File: src/rtl/rcpu_boot_loader.sv
// Boot sequencer for rcpu: loads a framed UART image into RAM, then releases the CPU and passes its RAM writes through.
// Optional macro BOOT_CHECKSUM_EN: expect a trailing XOR checksum byte before releasing the CPU.
module rcpu_boot_loader #(
  parameter int         MAX_WORDS = 1024,
  parameter logic [7:0] SYNC_BYTE = 8'hA5
) (
  input  logic        clk,
  input  logic        resetq,
  input  logic        rx_valid,
  input  logic [7:0]  rx_data,
  input  logic        boot_req,
  output logic        cpu_resetq,
  input  logic        cpu_mem_write_enable,
  input  logic [15:0] cpu_mem_write_address,
  input  logic [15:0] cpu_mem_write_data,
  output logic        mem_write_enable,
  output logic [15:0] mem_write_address,
  output logic [15:0] mem_write_data,
  output logic        busy,
  output logic        boot_error
);

  localparam int CW = $clog2(MAX_WORDS) + 1;

  typedef enum logic [3:0] {
    S_SYNC, S_LEN_HI, S_LEN_LO, S_DATA_HI, S_DATA_LO, S_FINISH, S_RUN, S_ERROR
  } state_e;

  state_e          state_q, state_d;
  logic [15:0]     len_q, len_d;
  logic [CW-1:0]   cnt_q, cnt_d;
  logic [7:0]      hi_q, hi_d;
  logic [7:0]      csum_q, csum_d;
  logic            we_q, we_d;
  logic [15:0]     wa_q, wa_d;
  logic [15:0]     wd_q, wd_d;
  logic            cpu_resetq_q, busy_q, boot_error_q;

  logic [15:0]     len_new;
  logic [CW-1:0]   cnt_inc;

  assign len_new = {len_q[15:8], rx_data};
  assign cnt_inc = cnt_q + CW'(1);

  always_comb begin
    state_d = state_q;
    len_d   = len_q;
    cnt_d   = cnt_q;
    hi_d    = hi_q;
    csum_d  = csum_q;
    we_d    = 1'b0;
    wa_d    = wa_q;
    wd_d    = wd_q;
    if (boot_req) begin
      // Abort wins over any same-cycle byte or pending loader write.
      state_d = S_SYNC;
      len_d   = '0;
      cnt_d   = '0;
      csum_d  = '0;
    end else begin
      case (state_q)
        S_SYNC:
          if (rx_valid && rx_data == SYNC_BYTE) state_d = S_LEN_HI;
        S_LEN_HI:
          if (rx_valid) begin
            len_d   = {rx_data, len_q[7:0]};
            state_d = S_LEN_LO;
          end
        S_LEN_LO:
          if (rx_valid) begin
            len_d = len_new;
            if (len_new == 16'd0)                    state_d = S_FINISH;
            else if (len_new > 16'(MAX_WORDS))       state_d = S_ERROR;
            else                                     state_d = S_DATA_HI;
          end
        S_DATA_HI:
          if (rx_valid) begin
            hi_d    = rx_data;
            csum_d  = csum_q ^ rx_data;
            state_d = S_DATA_LO;
          end
        S_DATA_LO:
          if (rx_valid) begin
            we_d    = 1'b1;
            wa_d    = 16'(cnt_q);
            wd_d    = {hi_q, rx_data};
            cnt_d   = cnt_inc;
            csum_d  = csum_q ^ rx_data;
            state_d = (16'(cnt_inc) == len_q) ? S_FINISH : S_DATA_HI;
          end
        S_FINISH: begin
`ifdef BOOT_CHECKSUM_EN
          if (rx_valid) state_d = (rx_data == csum_q) ? S_RUN : S_ERROR;
`else
          state_d = S_RUN;
`endif
        end
        S_RUN: begin
          we_d = cpu_mem_write_enable;
          wa_d = cpu_mem_write_address;
          wd_d = cpu_mem_write_data;
        end
        S_ERROR: ;
        default: state_d = S_SYNC;
      endcase
    end
  end

  always_ff @(posedge clk or negedge resetq) begin
    if (!resetq) begin
      state_q      <= S_SYNC;
      len_q        <= '0;
      cnt_q        <= '0;
      hi_q         <= '0;
      csum_q       <= '0;
      we_q         <= 1'b0;
      wa_q         <= '0;
      wd_q         <= '0;
      cpu_resetq_q <= 1'b0;
      busy_q       <= 1'b1;
      boot_error_q <= 1'b0;
    end else begin
      state_q      <= state_d;
      len_q        <= len_d;
      cnt_q        <= cnt_d;
      hi_q         <= hi_d;
      csum_q       <= csum_d;
      we_q         <= we_d;
      wa_q         <= wa_d;
      wd_q         <= wd_d;
      // Status outputs track the state being entered so they align with it.
      cpu_resetq_q <= (state_d == S_RUN);
      busy_q       <= (state_d != S_RUN);
      boot_error_q <= (state_d == S_ERROR);
    end
  end

  assign cpu_resetq        = cpu_resetq_q;
  assign busy              = busy_q;
  assign boot_error        = boot_error_q;
  assign mem_write_enable  = we_q;
  assign mem_write_address = wa_q;
  assign mem_write_data    = wd_q;

endmodule

File: config.mk
export PLATFORM = asap7
export DESIGN_NAME = rcpu_boot_loader
export DESIGN_NICKNAME = d
export VERILOG_FILES = /design/src/rtl/rcpu_boot_loader.sv
export SDC_FILE = /design/constraint.sdc
export NUM_CORES = 1
export LEC_CHECK = 0
export BUFFER_PORTS_ARGS = -buffer_cell BUFx2_ASAP7_75t_R
export CORE_ASPECT_RATIO = 1.25
export CORE_MARGIN = 1.2
export CORE_UTILIZATION = 50
export CORNER = TC
export CTS_CLUSTER_SIZE = 10
export DETAILED_ROUTE_END_ITERATION = 10
export GPL_TIMING_DRIVEN = 0
export PLACE_DENSITY = 0.84
export SYNTH_ARGS = -nofsm -noshare
export SYNTH_HDL_FRONTEND = slang
export SYNTH_SLANG_ARGS = --single-unit
File: constraint.sdc
# times in ps, capacitances in fF
create_clock -name clk -period 350 [get_ports clk]
set_clock_uncertainty 20 [all_clocks]
set_input_delay 35 -clock clk [delete_from_list [all_inputs] [get_ports clk]]
set_output_delay 35 -clock clk [all_outputs]
set_load 0.5 [all_outputs]
==> results of run 1 <==
-- final cells by class --
cell class                 count  area [µm²]
tap                           88        2.57
inverter                      53        2.32
timing repair buffer         157        12.1
sequential                    74        28.1
clock buffer                  12        1.50
fill                         550        35.6
multi-input combinational    249        27.0
clock inverter                 4       0.379
buffer                        25        2.06
tie                           74        3.24
-- repair_timing --
item / 4_1_cts / 5_1_grt
endpoints found under the hold margin: 59 / 26
pin swaps: 1 / 4
setup endpoints to repair: 2 / 11
hold buffers: 56 / 8
setup buffers: 10 / 1
gates resized for setup: 2 / 4
gates cloned: 0 / 0
-- routing by layer --
metal	track usage, %	wire, µm
M3	20.6	730
M2	18.7	421
M5	2.99	55
M6	0	0
M7	0	0
M4	3.27	143
-- worst reg2reg max path, delay by kind of cell, from the launching register on --
kind / cells / stage delay, ps
simple gates: 4 / 164
compound gates: 1 / 21
buf+inv: 1 / 23
flops: 1 / 72
xor+xnor: 1 / 30
-- power by group --
part / switching (µW) / total (µW) / leakage, µW / internal, µW
clock: 94.8 / 181 / 0.00239 / 85.8
sequential: 7.47 / 195 / 0.0124 / 187
combinational: 33.0 / 71.2 / 0.0512 / 38.2
-- per-stage QoR --
step / hold WS [ps] / std cells / util [%] / area, µm²
after floorplan: -11.7 / 476 / - / 62.4
after global placement: 37.6 / 644 / 61.6 / 70.8
after detailed placement: 38.0 / 644 / 61.6 / 70.8
after CTS: 0.948 / 726 / 67.7 / 77.7
after global routing: 0.364 / 736 / 69.0 / 79.2
final: 3.59 / 736 / 69.0 / 79.2
-- worst paths after layout --
check | depth (start not counted) | slack (ps) | end
min in group asynchronous | 5 | 6 | mem_write_data[15]$_DFFE_PN0P_
min reg2reg | 1 | 37 | mem_write_address[3]$_DFFE_PN0P_
max in group asynchronous | 6 | 240 | hi_q[5]$_DFFE_PN0P_
min | 4 | 4 | mem_write_address[14]$_DFFE_PN0P_
max | 7 | 3 | state_q[2]$_DFF_PN0_
max reg2reg | 7 | 3 | state_q[2]$_DFF_PN0_
-- layout by cell type (no fill, tap or decap), types with 2 or more instances in the layout --
| cell | synthesis | layout |
|---|---|---|
| OA21x2 | 19 | 19 |
| INVx1 | 53 | 53 |
| AOI211x1 | 2 | 2 |
| XOR2x2 | 4 | 4 |
| OR4x1 | 4 | 4 |
| BUFx3 | 2 | 11 |
| AOI21x1 | 20 | 20 |
| OR5x1 | 4 | 4 |
| AO21x1 | 14 | 14 |
| BUFx6f | 1 | 2 |
| BUFx16f | 0 | 2 |
| AO32x1 | 13 | 13 |
| AND4x1 | 3 | 3 |
| OA211x2 | 31 | 31 |
| AND5x1 | 4 | 3 |
| OR3x2 | 1 | 2 |
| BUFx10 | 0 | 2 |
| BUFx4f | 2 | 2 |
| BUFx2 | 21 | 165 |
| AND3x1 | 13 | 11 |
| NAND2x1 | 46 | 46 |
| OR2x2 | 5 | 5 |
| TIEHIx1 | 1 | 74 |
| NOR2x1 | 3 | 3 |
| OR3x1 | 14 | 13 |
| AND3x2 | 2 | 3 |
| BUFx4 | 0 | 9 |
| DFFASRHQNx1 | 74 | 74 |
| OAI21x1 | 9 | 9 |
| XNOR2x2 | 18 | 18 |
| AND2x2 | 16 | 16 |
-- flip-flops by register name, summed over array words and instances (netlist names), 3 cells and up --
name / count
cnt_q: 11
hi_q: 8
len_q: 16
mem_write_address: 16
mem_write_data: 16
state_q: 3
-- cells by family after synthesis --
logic type,count (synthesis),synth area share (%)
AOI/OAI and AO/OA,110,20.9
xor gates and xnor gates,22,5.96
buffers and inverters,79,7.44
DFF,74,47.4
other,1,0.0739
and+or+nand+nor,117,18.2
==> run metrics, run 1 <==
Seq/Total Area, Yosys=47.4%; final wirelength=1.35 mm; Leak Pwr=0.0661 µW; synth top area cells=DFFASRHQNx1, NAND2x1, OA211x2; vias post-DR=4753; YS warnings=1; Worst Hold Launch=cpu_mem_write_address[14]; # clock sinks=74; synth-to-layout area growth=33.9%; antenna-violating nets left=0; wire per inst=1.84 µm; Most used DFF post-synth=DFFASRHQNx1; setup total negative slack=0 ps; vias in the first global route=4493; layout cell share with drive strength beyond 1=46.1%; I/O Buffers=80; Synth area leader=DFFASRHQNx1; Yosys reg bits=74; crit path DAT=375 ps; CP Capture Type=flip-flop; async set-or-reset flop fraction in the synthesized netlist=100%; DRC violations left=0; placer's final routability congestion estimate=0.577; Detail Placement HPWL=921 µm; Max-slew headroom=69.5%; Cells after Synth=403; Reg clk slew, reported paths=26 ps; slowest stage delay, CP=72 ps; Place WS=-17.1 ps; worst flop-to-flop path startpoint=cnt_q[0]$_DFFE_PN0P_; worst path bufs/invs=1; top-count cell post-synth=DFFASRHQNx1; Slew Viols, Final=0; Global Route Usage Sum=9.39%; std cell rows=44; global-route wire length before repair=2.13 mm; Tightest Hold Check Type=input pin to flip-flop; final net count=688; fin crit share=99.2%; n_diodes=0; Req. time, crit path=378 ps; Worst path slowest cell=DFFASRHQNx1; CP startpoint=cnt_q[0]$_DFFE_PN0P_; area of the die=177 µm²; CTS Buf Count=9; die height=14.6 µm; Avg Cell Area, Syn=0.147 µm²; RSZ-0062 raised after global routing=true; total gr overflow=0; die width=12.1 µm; Power Dens Cells=5640 mW/mm²; H-Tree Depth=3; Longest Clk Path Bufs=2; status=complete, no violations; clock root cell=BUFx4; Yosys top cell area share=47.4%; IO Pins=81; core area=115 µm²; worst vdd ir=2.90 mV; Initial Utilization=51.5%; Pre-antenna DRT Iters=4; WS Path Type=flip-flop to flip-flop; worst-path fanout max=6; f_max=2880 MHz; endpoints failing setup=0; largest net degree at the start of global routing=75; drt via density=6.46; MaxCap Viol Count=0; Setup crit start kind=flip-flop; CP delay by family, top=simple AND/OR/NAND/NOR gates; DRT iter0 DRCs=195; CP Cell Sequence=OR5x1, BUFx6f, XNOR2x2, AND5x1, AND5x2, AND4x1, OA21x2; setup ws final=2.64 ps; CTS tree=done; latest clock arrival within the worst-skew pair=65 ps; Pwr Total=447 µW; final hold vios=0; minimum clock period=347 ps; Worst-Margin Slew=97.7 ps; top cells by count, synth=DFFASRHQNx1, INVx1, NAND2x1; synth unique cells=32; Synth Cell Area=59.2 µm²
No activity file was read; power rests on OpenSTA's default activity.
==> inputs of run 2 (changes only) <==
--- a/config.mk
+++ b/config.mk
@@ -13,7 +13,7 @@
 export CTS_CLUSTER_SIZE = 10
 export DETAILED_ROUTE_END_ITERATION = 10
 export GPL_TIMING_DRIVEN = 0
-export PLACE_DENSITY = 0.84
+export PLACE_DENSITY = 0.81
 export SYNTH_ARGS = -nofsm -noshare
 export SYNTH_HDL_FRONTEND = slang
 export SYNTH_SLANG_ARGS = --single-unit
==> constraint.sdc (replaced) <==
# times in ps, capacitances in fF
create_clock -name clk -period 400 [get_ports clk]
set_clock_uncertainty 20 [all_clocks]
set_input_delay 40 -clock clk [delete_from_list [all_inputs] [get_ports clk]]
set_output_delay 40 -clock clk [all_outputs]
set_load 0.5 [all_outputs]
==> run 2 against run 1 <==
Against the previous run:
- utilization decreased by 1.9 points
- cell area down 2.7%
- sequential power is 12% lower
- flip-flop and latch count unchanged
- critical endpoint unchanged
- critical path type unchanged
- global-route usage is 0.47 points lower
==> run metrics, run 2 (synthesis results as in run 1) <==
# clock sinks=74 (unchanged); Reg clk slew, reported paths=24 ps (-2 ps); Longest Clk Path Bufs=2 (unchanged); CP Capture Type=flip-flop; die height=14.6 µm (unchanged); endpoints failing setup=0 (unchanged); largest net degree at the start of global routing=75 (unchanged); Setup crit start kind=flip-flop; n_diodes=0 (unchanged); Tightest Hold Check Type=input pin to flip-flop; Post-CTS Setup Inserts=0 (-10); cells on worst reg2reg path=7 (unchanged); Pwr Total=364 µW (-19%); MaxCap Viol Count=0 (unchanged); Post-DP Area=70.8 µm² (unchanged); Pre-antenna DRT Iters=4 (unchanged); IO Pins=81 (unchanged); total gr overflow=0 (unchanged); worst flop-to-flop path startpoint=cnt_q[1]$_DFFE_PN0P_; Req. time, crit path=427 ps (+49 ps); clock root cell=BUFx4; final instance area=77.0 µm² (-2.7%); latest clock arrival within the worst-skew pair=65 ps (about the same); antenna-violating nets left=0 (unchanged); minimum clock period=374 ps (+26.6 ps); setup total negative slack=0 ps (unchanged); CTS tree=done; synth-to-layout area growth=30.2%; Worst-Margin Slew=98.0 ps (+0.319 ps); f_max=2670 MHz (-7.1%); final hold vios=0 (unchanged); area of the die=177 µm² (unchanged); setup ws final=26.0 ps (+23.4 ps); final net count=669 (-2.8%); vias in the first global route=4384 (-2.4%); non-filler cells, final=715 (-2.9%); cts repair resizes=0 (-2); commonest non-fill, non-tap cell in the layout=BUFx2; RSZ-0062 raised after global routing=false; layout cell share with drive strength beyond 1=43.7% (-2.4 points); DRC violations left=0 (unchanged); core area=115 µm² (unchanged); final wirelength=1.30 mm (-3.7%); dpl cells=644 (unchanged); Max-slew headroom=69.4% (-0.10 points); worst-path fanout max=8 (+2); CTS Buf Count=9 (unchanged); placer's final routability congestion estimate=0.572 (-0.73%); std cell rows=44 (unchanged); Detail Placement HPWL=926 µm (+0.49%); crit path DAT=400 ps (+26 ps); Worst Hold Launch=rx_data[4]; global-route wire length before repair=2.05 mm (-4.0%); Hold Crit Depth=3 (-1); vias post-DR=4639 (-2.4%); wire per inst=1.82 µm (-0.87%); die width=12.1 µm (unchanged); WS Path Type=flip-flop to flip-flop; Place WS=32.7 ps (+49.8 ps); fin crit share=93.5% (-5.8 points); Power Dens Cells=4720 mW/mm² (-16%); I/O Buffers=80 (unchanged); Leak Pwr=0.0624 µW (-5.5%); commonest non-fill, non-tap cells in the layout=BUFx2, DFFASRHQNx1, TIEHIx1; status=complete, no violations; H-Tree Depth=3 (unchanged); Slew Viols, Final=0 (unchanged); Initial Utilization=51.5% (unchanged); Global Route Usage Sum=8.93% (-0.47 points); worst vdd ir=2.00 mV (-31%); CP startpoint=cnt_q[1]$_DFFE_PN0P_; DRT iter0 DRCs=127 (-35%); drt via density=6.49 (+0.47%)
run 2: stage by stage:
stage	hold WS, ps	utilization, %
floorplan	-6.67	-
global placement	37.7	61.6
detailed placement	38.3	61.6
CTS	0.498	65.8
global route	0.0872	67.1
finish	1.15	67.1
run 2: where the power goes:
group	internal [µW]	switching, µW	total [µW]
sequential	164	6.67	171
clock	57.9	73.5	131
combinational	32.9	28.5	61.4
run 2: cell type report:
cell class	instances	area, µm²
tap	88	2.57
clock inverter	2	0.160
inverter	53	2.32
timing repair buffer	137	10.7
clock buffer	12	1.27
tie	74	3.24
sequential	74	28.1
multi-input combinational	249	26.7
buffer	26	2.08
fill	552	37.8
run 2: worst paths after layout:
check	endpoint	slack, ps
setup / recovery	state_q[2]$_DFF_PN0_	26
hold reg to reg	mem_write_address[8]$_DFFE_PN0P_	37
hold / removal	len_q[12]$_DFFE_PN0P_	1
min in group asynchronous	mem_write_address[6]$_DFFE_PN0P_	13
setup reg to reg	state_q[2]$_DFF_PN0_	26
max in group asynchronous	mem_write_address[8]$_DFFE_PN0P_	275
run 2: worst max-delay path, stage by stage (launching register included):
cell         delay [ps]
DFFASRHQNx1          86
OR5x1                52
BUFx3                27
XNOR2x2              32
AND5x1               40
AND5x1               43
AND4x1               33
OA21x2               21
run 2: what timing repair did:
action                                 4_1_cts  5_1_grt
endpoints found under the hold margin       55       51
hold buffers                                47        7
setup endpoints to repair                    0        0
run 2: per-layer routing:
layer  part of all wire [%]  track usage, %  routed length (µm)  vias up
M4                       11            2.75                 145       59
M5                      4.3            3.39                  56        0
M2                       32            18.3                 413     2518
M1                        -               -                   -     1739
M3                       53            19.0                 686      323
M6                        0               0                   0        0
M7                        0               0                   0        -
==> inputs of run 3 (changes only) <==
--- a/config.mk
+++ b/config.mk
@@ -13,7 +13,7 @@
 export CTS_CLUSTER_SIZE = 10
 export DETAILED_ROUTE_END_ITERATION = 10
 export GPL_TIMING_DRIVEN = 0
-export PLACE_DENSITY = 0.81
+export PLACE_DENSITY = 0.83
 export SYNTH_ARGS = -nofsm -noshare
 export SYNTH_HDL_FRONTEND = slang
 export SYNTH_SLANG_ARGS = --single-unit
==> run 3 against run 2 <==
Against the previous run:
- critical path type unchanged
- count of clock-buffer cells in the layout shrank 1
- cell area shrank 0.61%
- highest routed layer unchanged
- critical endpoint unchanged
- register-to-register slack is essentially flat
- flip-flop and latch count is the same
- sequential power is essentially flat
- total power shrank 3.0%
==> run metrics, run 3 (synthesis results as in run 1) <==
commonest non-fill, non-tap cell in the layout=BUFx2; f_max=2670 MHz (-0.32%); largest net degree at the start of global routing=75 (unchanged); # clock sinks=74 (unchanged); fin crit share=93.8% (+0.30 points); synth-to-layout area growth=29.4%; RSZ-0062 raised after global routing=false; latest clock arrival within the worst-skew pair=64 ps (about the same); DRC violations left=0 (unchanged); die height=14.6 µm (unchanged); Core Util, Final=66.7% (-0.41 points); dpl cells=644 (unchanged); Worst path slowest cell=DFFASRHQNx1; setup total negative slack=0 ps (unchanged); area of the die=177 µm² (unchanged); die width=12.1 µm (unchanged); worst hold slack=3.06 ps (+1.90 ps); placer's final routability congestion estimate=0.573 (about the same); global-route wire length before repair=2.08 mm (+1.7%); final wirelength=1.31 mm (+0.54%); Slew Viols, Final=0 (unchanged); Power Dens Cells=4610 mW/mm² (-2.4%); MaxCap Viol Count=0 (unchanged); FILL cells=570 (+3.3%); Longest Clk Path Bufs=2 (unchanged); CP Cell Sequence=OR5x1, BUFx3, OR4x1, XNOR2x2, AND3x1, AND4x1, OA21x2; Post-CTS Setup Inserts=0 (unchanged); total gr overflow=0 (unchanged); core area=115 µm² (unchanged); final hold vios=0 (unchanged); crit path DAT=401 ps (about the same); CTS tree=done; Setup crit start kind=flip-flop; status=complete, no violations; CTS Buf Count=9 (unchanged); final net count=668 (-0.15%); Detail Placement HPWL=927 µm (+0.11%); vias post-DR=4696 (+1.2%); WS Path Type=flip-flop to flip-flop; worst vdd ir=2.02 mV (+0.90%); worst-path fanout max=8 (unchanged); layout cell share with drive strength beyond 1=43.6% (-0.090 points); CP delay by family, top=simple AND/OR/NAND/NOR gates; minimum clock period=375 ps (+1.19 ps); Worst-Margin Slew=115 ps (+17.5 ps); Pre-antenna DRT Iters=4 (unchanged); non-filler cells, final=714 (-0.14%); wire per inst=1.83 µm (+0.68%); drt via density=6.58 (+1.4%); Req. time, crit path=426 ps (about the same); CP Capture Type=flip-flop; n_diodes=0 (unchanged); Global Route Usage Sum=9.04% (+0.11 points); endpoints failing setup=0 (unchanged); std cell rows=44 (unchanged); H-Tree Depth=3 (unchanged); DRT iter0 DRCs=128 (+0.79%); vias in the first global route=4393 (+0.21%); cts repair resizes=0 (unchanged); Tightest Hold Check Type=input pin to flip-flop; worst path bufs/invs=1 (unchanged); I/O Buffers=80 (unchanged); Initial Utilization=51.5% (unchanged); commonest non-fill, non-tap cells in the layout=BUFx2, DFFASRHQNx1, TIEHIx1; Reg clk slew, reported paths=24 ps (about the same); clock root cell=BUFx4; slowest stage delay, CP=88 ps (about the same); IO Pins=81 (unchanged); antenna-violating nets left=0 (unchanged); Max-slew headroom=63.9% (-5.5 points); Leak Pwr=0.0616 µW (-1.2%)
run 3: cell types whose count changed in the layout (fill, tap and decap cells not counted):
cell / change
INVx3: +2
BUFx10: -1
BUFx16f: -1
INVx4: -1
run 3: what timing repair did:
action | CTS | global route
setup endpoints to repair | 0 | 0
hold buffers | 45 | 9
hold endpoints to repair | 54 | 31
run 3: path summary, 6_finish.rpt:
check	start	endpoint	cells after the start	slack, ps
worst max register to register	cnt_q[1]$_DFFE_PN0P_	state_q[2]$_DFF_PN0_	7	25
worst min register to register	mem_write_address[2]$_DFFE_PN0P_	mem_write_address[2]$_DFFE_PN0P_	1	37
worst max-delay path	cnt_q[1]$_DFFE_PN0P_	state_q[2]$_DFF_PN0_	7	25
max in group asynchronous	resetq	busy$_DFF_PN1_	6	275
min in group asynchronous	resetq	cnt_q[2]$_DFFE_PN0P_	5	12
worst min-delay path	cpu_mem_write_data[13]	mem_write_data[13]$_DFFE_PN0P_	3	3
run 3: per-stage QoR:
step | setup slack, ps | power, µW | instance area, µm²
5_1_grt | 18.6 | 364 | 76.6
3_5_place_dp | 32.5 | 225 | 70.8
2_1_floorplan | 50.2 | 199 | 62.4
6_report | 24.9 | 353 | 76.6
3_3_place_gp | 35.1 | 224 | 70.8
4_1_cts | 26.9 | 350 | 75.3
run 3: routing by layer:
layer  vias up  global-route usage [%]  wire, µm
M1        1737                       -         -
M2        2545                    18.3       405
M3         344                    19.3       685
M4          70                    2.64       148
M5           0                    3.69        68
M6           0                       0         0
M7           -                       0         0
run 3: area by class of cell:
| class | count | area [µm²] | share of cell area (%) |
|---|---|---|---|
| Buffer | 26 | 2.08 | 2.72 |
| Clock inverter | 3 | 0.219 | 0.286 |
| Sequential cell | 74 | 28.1 | 36.6 |
| Clock buffer | 11 | 1.06 | 1.39 |
| Tap cell | 88 | 2.57 | 3.35 |
| Tie cell | 74 | 3.24 | 4.23 |
| Inverter | 53 | 2.32 | 3.03 |
| Multi-Input combinational cell | 249 | 26.7 | 34.8 |
| Timing Repair Buffer | 136 | 10.4 | 13.5 |
run 3: power breakdown:
group,internal [µW],total [µW],switching [µW],leakage [µW]
combinational,32.0,60.4,28.4,0.0478
sequential,164,171,6.55,0.0124
clock,48.4,122,73.4,0.00144
total,244,353,108,0.0617
run 3: worst min-delay path: cells and delay by family:
| family | cells | cell delay [ps] |
|---|---|---|
| AO/OA/AOI/OAI | 2 | 48 |
| buffers and inverters | 1 | 15 |
